===== config.mk =====
export PLATFORM = ihp-sg13g2
export DESIGN_NAME = stopwatch_bcd_lap
export DESIGN_NICKNAME = d
export VERILOG_FILES = /design/src/rtl/stopwatch_pkg.sv /design/src/rtl/bcd_digit_cnt.sv /design/src/rtl/stopwatch_bcd_lap.sv
export SDC_FILE = /design/constraint.sdc
export NUM_CORES = 1
export LEC_CHECK = 0
export BUFFER_PORTS_ARGS = -buffer_cell sg13g2_buf_2
export CAP_MARGIN = 20
export CORE_ASPECT_RATIO = 0.6
export CORE_MARGIN = 25
export CORE_UTILIZATION = 52
export DETAILED_ROUTE_END_ITERATION = 8
export PLACE_DENSITY = 0.85
export SLEW_MARGIN = 20
export SYNTH_ARGS = -nofsm -noshare
export SYNTH_HDL_FRONTEND = slang
export SYNTH_HIERARCHICAL = 1
export SYNTH_SLANG_ARGS = --single-unit

===== constraint.sdc =====
create_clock -name clk -period 1.4 [get_ports clk]
set_input_delay 0.07 -clock clk [delete_from_list [all_inputs] [get_ports clk]]
set_output_delay 0.07 -clock clk [all_outputs]
set_load 0.01 [all_outputs]

===== src/rtl/stopwatch_pkg.sv =====
// Shared definitions for the BCD stopwatch: 7-segment digit codes,
// the BCD-to-segment decoder and the per-digit modulus lookup.
// Segment bit order is a (msb) .. g (lsb); the base codes are active-low.
package stopwatch_pkg;

  localparam logic [6:0] SEG_0 = 7'b0000001;
  localparam logic [6:0] SEG_1 = 7'b1001111;
  localparam logic [6:0] SEG_2 = 7'b0010010;
  localparam logic [6:0] SEG_3 = 7'b0000110;
  localparam logic [6:0] SEG_4 = 7'b1001100;
  localparam logic [6:0] SEG_5 = 7'b0100100;
  localparam logic [6:0] SEG_6 = 7'b0100000;
  localparam logic [6:0] SEG_7 = 7'b0001111;
  localparam logic [6:0] SEG_8 = 7'b0000000;
  localparam logic [6:0] SEG_9 = 7'b0000100;

  // Decode one BCD digit; codes above 9 cannot occur and fall back to '0'.
  // With active_low cleared the whole pattern is inverted for active-high pins.
  function automatic logic [6:0] seg7_decode(input logic [3:0] bcd, input logic active_low);
    logic [6:0] code;
    case (bcd)
      4'd0:    code = SEG_0;
      4'd1:    code = SEG_1;
      4'd2:    code = SEG_2;
      4'd3:    code = SEG_3;
      4'd4:    code = SEG_4;
      4'd5:    code = SEG_5;
      4'd6:    code = SEG_6;
      4'd7:    code = SEG_7;
      4'd8:    code = SEG_8;
      4'd9:    code = SEG_9;
      default: code = SEG_0;
    endcase
    return active_low ? code : ~code;
  endfunction

  // Modulus of digit k: tenths and seconds units count to 10, seconds tens
  // to 6, every minute digit above that to 10.
  function automatic int DIGIT_MOD(input int k);
    return (k == 2) ? 6 : 10;
  endfunction

endpackage


===== src/rtl/bcd_digit_cnt.sv =====
// Single BCD digit counter with a configurable modulus. It advances on
// 'en' and wraps from MOD-1 back to zero; 'at_max' lets the parent build
// the carry chain without knowing each digit's modulus.
module bcd_digit_cnt #(
  parameter int MOD = 10
) (
  input  logic       clk,
  input  logic       reset,
  input  logic       clear,
  input  logic       en,
  output logic [3:0] q,
  output logic       at_max
);

  localparam logic [3:0] MAX_VAL = 4'(MOD - 1);

  logic [3:0] q_q;
  logic [3:0] q_d;

  assign at_max = (q_q == MAX_VAL);
  assign q      = q_q;

  // Next digit value: step when enabled, wrapping at the modulus.
  always_comb begin
    q_d = q_q;
    if (en) begin
      q_d = at_max ? 4'd0 : q_q + 4'd1;
    end
  end

  // Digit register; synchronous active-low reset, then clear, then count.
  always_ff @(posedge clk) begin
    if (!reset) begin
      q_q <= 4'd0;
    end else if (clear) begin
      q_q <= 4'd0;
    end else begin
      q_q <= q_d;
    end
  end

endmodule


===== src/rtl/stopwatch_bcd_lap.sv =====
// Multi-digit BCD stopwatch with registered 7-segment outputs.
// A prescaler turns the board clock into a 0.1 s tick that ripples through
// a chain of bcd_digit_cnt instances (tenths, s, 10 s, min, 10 min, ...).
// Optional lap freeze: define STOPWATCH_LAP_EN to hold the display on a
// latched copy of the count while the live count keeps running; without it
// lap_req is ignored and lap_active stays low.
module stopwatch_bcd_lap
  import stopwatch_pkg::*;
#(
  parameter int TICK_DIV       = 5000000,
  parameter int NUM_DIGITS     = 4,
  parameter int SEG_ACTIVE_LOW = 1
) (
  input  logic                    clk,
  input  logic                    reset,
  input  logic                    run,
  input  logic                    clear,
  input  logic                    lap_req,
  output logic [7*NUM_DIGITS-1:0] seg,
  output logic [4*NUM_DIGITS-1:0] bcd,
  output logic                    lap_active,
  output logic                    ovf
);

  localparam int PW = (TICK_DIV > 1) ? $clog2(TICK_DIV) : 1;
  localparam logic [PW-1:0] PRESC_MAX = PW'(TICK_DIV - 1);
  localparam logic          SEG_AL    = (SEG_ACTIVE_LOW != 0);
  localparam logic [6:0]    SEG_ZERO  = seg7_decode(4'd0, SEG_AL);

  logic [PW-1:0]           presc_q;
  logic [PW-1:0]           presc_d;
  logic                    tick;
  logic [NUM_DIGITS:0]     carry;
  logic [NUM_DIGITS-1:0]   digitAtMax;
  logic [4*NUM_DIGITS-1:0] liveBcd;
  logic [4*NUM_DIGITS-1:0] dispBcd;
  logic                    ovf_q;
  logic                    ovf_d;
  logic [7*NUM_DIGITS-1:0] seg_q;
  logic [7*NUM_DIGITS-1:0] seg_d;

  // The tick fires on the last prescaler count of a running period only,
  // so holding run low never loses a partially elapsed tenth.
  assign tick = run && (presc_q == PRESC_MAX);

  // Prescaler next state: advance while running, restart after a tick.
  always_comb begin
    presc_d = presc_q;
    if (run) begin
      presc_d = tick ? '0 : presc_q + PW'(1);
    end
  end

  // Prescaler register; clear restarts the partial tenth.
  always_ff @(posedge clk) begin
    if (!reset) begin
      presc_q <= '0;
    end else if (clear) begin
      presc_q <= '0;
    end else begin
      presc_q <= presc_d;
    end
  end

  // Carry into digit k is the tick gated by every lower digit sitting at max;
  // the carry out of the top digit marks the full-scale wrap.
  assign carry[0] = tick;

  for (genvar i = 0; i < NUM_DIGITS; i++) begin : g_digit
    bcd_digit_cnt #(
      .MOD(DIGIT_MOD(i))
    ) u_digit (
      .clk    (clk),
      .reset  (reset),
      .clear  (clear),
      .en     (carry[i]),
      .q      (liveBcd[4*i +: 4]),
      .at_max (digitAtMax[i])
    );
    assign carry[i+1] = carry[i] & digitAtMax[i];
  end

  assign ovf_d = carry[NUM_DIGITS];

  // Overflow pulse lines up with the cycle in which the digits read all-zero.
  always_ff @(posedge clk) begin
    if (!reset) begin
      ovf_q <= 1'b0;
    end else if (clear) begin
      ovf_q <= 1'b0;
    end else begin
      ovf_q <= ovf_d;
    end
  end

`ifdef STOPWATCH_LAP_EN
  logic                    lap_q;
  logic                    lap_d;
  logic [4*NUM_DIGITS-1:0] latch_q;
  logic [4*NUM_DIGITS-1:0] latch_d;

  // A lap request toggles the freeze; entering it captures the pre-tick count.
  always_comb begin
    lap_d   = lap_q;
    latch_d = latch_q;
    if (lap_req) begin
      if (!lap_q) begin
        lap_d   = 1'b1;
        latch_d = liveBcd;
      end else begin
        lap_d = 1'b0;
      end
    end
  end

  // Lap state registers; clear drops the freeze along with the count.
  always_ff @(posedge clk) begin
    if (!reset) begin
      lap_q   <= 1'b0;
      latch_q <= '0;
    end else if (clear) begin
      lap_q   <= 1'b0;
      latch_q <= '0;
    end else begin
      lap_q   <= lap_d;
      latch_q <= latch_d;
    end
  end

  assign dispBcd    = lap_q ? latch_q : liveBcd;
  assign lap_active = lap_q;
`else
  logic lap_req_unused;

  assign lap_req_unused = lap_req;
  assign dispBcd        = liveBcd;
  assign lap_active     = 1'b0;
`endif

  // Segment patterns for every digit of whichever count is being displayed.
  always_comb begin
    seg_d = '0;
    for (int i = 0; i < NUM_DIGITS; i++) begin
      seg_d[7*i +: 7] = seg7_decode(dispBcd[4*i +: 4], SEG_AL);
    end
  end

  // Registered segment drivers; reset and clear both show '0' on every digit.
  always_ff @(posedge clk) begin
    if (!reset) begin
      seg_q <= {NUM_DIGITS{SEG_ZERO}};
    end else if (clear) begin
      seg_q <= {NUM_DIGITS{SEG_ZERO}};
    end else begin
      seg_q <= seg_d;
    end
  end

  assign seg = seg_q;
  assign bcd = liveBcd;
  assign ovf = ovf_q;

endmodule


Yosys cells after proc, flatten, opt, wreduce, memory -nomap -nowiden
Memories as Yosys holds them, arrays and structs flattened. A register that Yosys moved wholly into a read port is not among the register bits.
Index checks and enable logic that the tools add are counted.
Widths: inputs -> output; s select.

cells by class
  bitwise operators = 5
  add/sub/neg operators = 5
  multiplexer cells = 5
  equal/unequal tests = 5
  reduce and logical (&&, ||, !) cells = 2

operators with widths
  cell                   number
  $add 23x1->23 const B  1
  $eq 23x23->1 const B   1
  $mux 23                1
  $add 4x1->4 const B    4
  $mux 4                 4
  $eq 4x4->1 const B     3
  $and 1x1->1            4
  $eq 4x3->1 const B     1
  $reduce_or 2->1        1
  $logic_and 1x1->1      1
  $not 1->1              1

word-level totals
  logic and storage cells = 32
  ROM bits = 448
  output and inout port bits = 46
  memories kept = 4
  bits in registers = 40
  bits of input ports = 5

memory list
  name             words  width  read ports  clocked after memory_dff  wr ports  RTL line             text
  (no name shown)  16     7      1           1                         0         stopwatch_pkg.sv:21  case (bcd)
  (no name shown)  16     7      1           1                         0         stopwatch_pkg.sv:21
  (no name shown)  16     7      1           1                         0         stopwatch_pkg.sv:21
  (no name shown)  16     7      1           1                         0         stopwatch_pkg.sv:21

Depth between registers and ports, before layout
  depth after elaboration = 6
  mapped depth = 9
  gate-level depth less buffers = 7

Modules after synthesis
The synthesis kept the hierarchy.

by module, submodules not included
  module                                  seq. area each (µm²)  cells an instance  instances  area an instance (µm²)
  stopwatch_bcd_lap                       2547.4                262                1          4691.9
  bcd_digit_cnt (g_digit[0].u_digit ...)  196.0                 27                 3          417.3
  bcd_digit_cnt (g_digit[2].u_digit)      196.0                 23                 1          372.0

Least setup slack after synthesis
No wires, ideal clock.

  path type = flip-flop to flip-flop
  start point = register presc_q[8]
  end point = register g_digit[3].u_digit.q_q[3]
  clock period less this slack = 1.442 ns
  library setup time = 0.117 ns
  cell stages (with the launch flop) = 9
  setup slack = -0.042 ns
  required time = 1.283 ns
  arrival time = 1.325 ns
  buffers on the path = 1
  cell sequence = dfrbpq_1 nand4_1 nor4_2 and3_1 buf_8 and4_1 nand2_1 o21ai_1 a21o_1

on the way
  word-level cells in the longest chain between the ends = 5

RTL lines
  element                    RTL line                 text
  from (decl)                stopwatch_bcd_lap.sv:30  logic [PW-1:0] presc_q;
  from (signal assigned)     stopwatch_bcd_lap.sv:61  presc_q <= presc_d;
  $eq 23x23->1               stopwatch_bcd_lap.sv:44  assign tick = run && (presc_q == PRESC_MAX);
  $logic_and 1x1->1          stopwatch_bcd_lap.sv:44
  via carry[0]               stopwatch_bcd_lap.sv:33  logic [NUM_DIGITS:0] carry;
  $and 1x1->1 (3 in series)  stopwatch_bcd_lap.sv:80  assign carry[i+1] = carry[i] & digitAtMax[i];
  via carry[3]               stopwatch_bcd_lap.sv:33
  to (signal assigned)       bcd_digit_cnt.sv:38      q_q <= q_d;
  to (decl)                  bcd_digit_cnt.sv:17      logic [3:0] q_q;

The timed path passes the listed nets, and every way through them passes these cells.
A chain may end at the register's enable or synchronous reset.

Worst setup path in the final report
  start point = register presc_q[8]
  end point = register g_digit[3].u_digit.q_q[1]

on the way
  word-level cells in the longest chain between the ends = 5

RTL lines
  element                    RTL line
  $eq 23x23->1               stopwatch_bcd_lap.sv:44
  $logic_and 1x1->1          stopwatch_bcd_lap.sv:44
  $and 1x1->1 (3 in series)  stopwatch_bcd_lap.sv:80
  via carry[3]               stopwatch_bcd_lap.sv:33

The timed path passes the listed nets, and every way through them passes these cells.

==> impl_metrics.ini <==
[global_route]
track_usage = 0.0667
antenna_found_initial = 0
grt.overflow.total = 0
first_global_vias = 3184
grt_first_pass_wirelength_um = 19900
pin_count_of_the_biggest_net_entering_global_routing = 17

[cells_and_area]
multi_input_comb_area_um2 = 2750
most-common-layout-cells = 68 x sg13g2_tiehi, 64 x sg13g2_dfrbpq_1, 59 x sg13g2_buf_1, 51 x sg13g2_buf_2, 31 x sg13g2_nor2_1
area_growth_syn_to_layout_pct = 32.9
finish.net_count = 550
fin_cells = 558
layout_commonest_cell = sg13g2_tiehi
finish.instance_area_um2 = 8400
antennaDiodeCount = 0
drive_above_1_share = 0.163
nFillCells = 526
seqCellArea_um2 = 3340

[detailed_routing]
top_signal_layer_used = Metal4
metal2_length_um = 6660
totalWireLength_um = 12600
dr.first_iter.drc_count = 182
detail-route-antenna-nets = 0
metal3RoutedLength_um = 5490
drt-vias-per-instance = 5.52
drt-pass1-iter-count = 4
remaining_drc_errors = 0
number_of_vias_after_detailed_routing = 3080
dr_wl_metal4_um = 443
wl_per_cell_um = 22.6

[sta]
holdWs_ns = 0.0341
max_slew_margin = 0.891
tightest_slew_ns = 0.272
fmax_ghz = 0.694
setup_repair_after_global_routing_missed_its_margin = yes
period_minus_slack_ns = 1.44
fin_skew_ns = 0.00522
hold_viol = 0
timing.final.ws_setup_ns = -0.0417
fin_crit_sh = 1.03
drv_slew = 0
fanout_violations = 1
final-setup-viol-count = 3

[run_status]
result_of_the_run = finished, violations left
violations = max-fanout violations, negative setup slack

[cts]
tritoncts = done
clk_pin_slew_worst_setup_hold_paths_ns = 0.03
hold_buffers = 0
cts.path.max_buffers = 2
worstSkewPairLatency_ns = 0.29
numCtsBuffers = 17
clkSinkCount = 68
htreeDepth = 4
clockRootBuffer = sg13g2_buf_8

[hold_path]
holdCritPathClass = in -> reg

[floorplan]
floorplan.die.height_um = 135
tapCellCount = 0
initial_util = 0.536
die_width_um = 192
core.rowCount = 22
die-area_um2 = 26000
total_core_area_um2 = 11800
io_pins = 51

[setup_path]
reg2reg_setup_slack_ns = -0.04
worstPathArrival_ns = 1.60
worst-setup-path-type = reg -> reg
worst_setup_path_start_kind = flip-flop
critPathRequiredTime_ns = 1.56
worstSetupEndpointType = flip-flop
timing.critical_path.fanout_max = 4

[logic_synthesis]
gate_count_post_synth = 366
ys_seq_area_frac = 0.527
post_syn_area_um2 = 6320
yosys_warning_total = 7
synth_cell_type_count = 34
synth-seq-cells = 68
synthesis.area_per_instance_um2 = 17.3

[placement]
port_buffers = 48
dpl-instance-area_um2 = 7480
gp_congestion = 0.511
placed_cells_incl_taps = 522
dpl.hpwl_um = 9400

[power_and_ir_drop]
p_leak_nw = 266
peakVddDrop_mv = 12.8
pwr_density_cell_nw_per_um2 = 613

[flow_run]
drv.max_cap_violation_count = 0
==> cell families after synthesis <==
kind of cell	after synthesis	synth area share
AO/OA/AOI/OAI	58	0.0890
XOR/XNOR	28	0.0644
buffers and inverters	24	0.0339
flip-flops	68	0.527
multiplexers	1	0.00287
other	6	0.00689
AND/OR/NAND/NOR	181	0.276
==> registers in the layout, summed over array words and instances (netlist names) <==
name,cells
g_digit.u_digit/q,16
seg,28
presc_q,23
ovf,1
==> Yosys cell counts, drive strengths merged <==
master	instances	share of area
dfrbpq	68	0.53
nor2	31	0.036
a21oi	27	0.039
nand2	26	0.030
nand2b	26	0.043
o21ai	21	0.030
nand4	16	0.028
xnor2	16	0.037
nand3	15	0.022
nor3	15	0.022
and2	12	0.017
buf	12	0.024
inv	12	0.010
xor2	12	0.028
or3	11	0.023
nor4	8	0.016
and3	6	0.012
and4	5	0.011
tiehi	5	0.0057
a21o	4	0.0080
a221oi	3	0.0069
a22oi	3	0.0052
nand3b	3	0.0060
nor2b	3	0.0043
or2	2	0.0029
or4	2	0.0046
mux2	1	0.0029
tielo	1	0.0011
==> area by class of cell <==
class,count,share of cell area
Clock buffer,20,0.0919
Clock inverter,12,0.00778
Sequential cell,68,0.398
Tie cell,69,0.0596
Timing Repair Buffer,109,0.108
Multi-Input combinational cell,268,0.327
Inverter,12,0.00778
==> worst max-delay path, cell delays in order, from the launching register on <==
cell and delay, ns:
sg13g2_dfrbpq_2 0.19, sg13g2_nand4_1 0.12, sg13g2_buf_2 0.11, sg13g2_nor4_2 0.15, sg13g2_and3_2 0.20, sg13g2_and4_2 0.24
sg13g2_buf_8 0.10, sg13g2_nand4_1 0.11, sg13g2_a21oi_1 0.10
==> final timing paths <==
| check | startpoint | cells after the start | end |
|---|---|---|---|
| worst max register to register | presc_q[8] | 8 | g_digit[3].u_digit/q[1] |
| worst min register to register | presc_q[21] | 2 | presc_q[21] |
| worst max-delay path | presc_q[8] | 8 | g_digit[3].u_digit/q[1] |
| worst min-delay path | clear | 3 | g_digit[3].u_digit/q[2] |
==> stage by stage <==
stage | power [W] | util | worst slack (ns) | setup TNS (ns)
after floorplan | 0.00268 | - | -0.0139 | -0.0230
after global placement | 0.00270 | 0.635 | -0.00460 | -0.00460
after detailed placement | 0.00270 | 0.635 | -0.0671 | -0.450
after CTS | 0.00518 | 0.708 | -0.0303 | -0.0303
after global routing | 0.00528 | 0.713 | -0.135 | -0.857
final | 0.00515 | 0.713 | -0.0417 | -0.0737
==> where the power goes <==
part            total, W  internal [W]  switching [W]
clock network    0.00246       0.00176       0.000707
logic          0.0000683     0.0000152      0.0000531
registers        0.00262       0.00262     0.00000147
total            0.00515       0.00439       0.000761
==> repair_timing <==
item	in CTS	in global routing
cloned	0	0
resized for setup	5	9
setup endpoints to repair	12	12
pin swaps	3	8
hold endpoints to repair	0	0
setup buffers	1	3
==> per-layer routing <==
layer	vias up	GRT usage
Metal1	1634	-
Metal2	1367	0.168
Metal3	79	0.107
Metal4	0	0
Metal5	-	0
No activity file was read; power rests on OpenSTA's default activity.
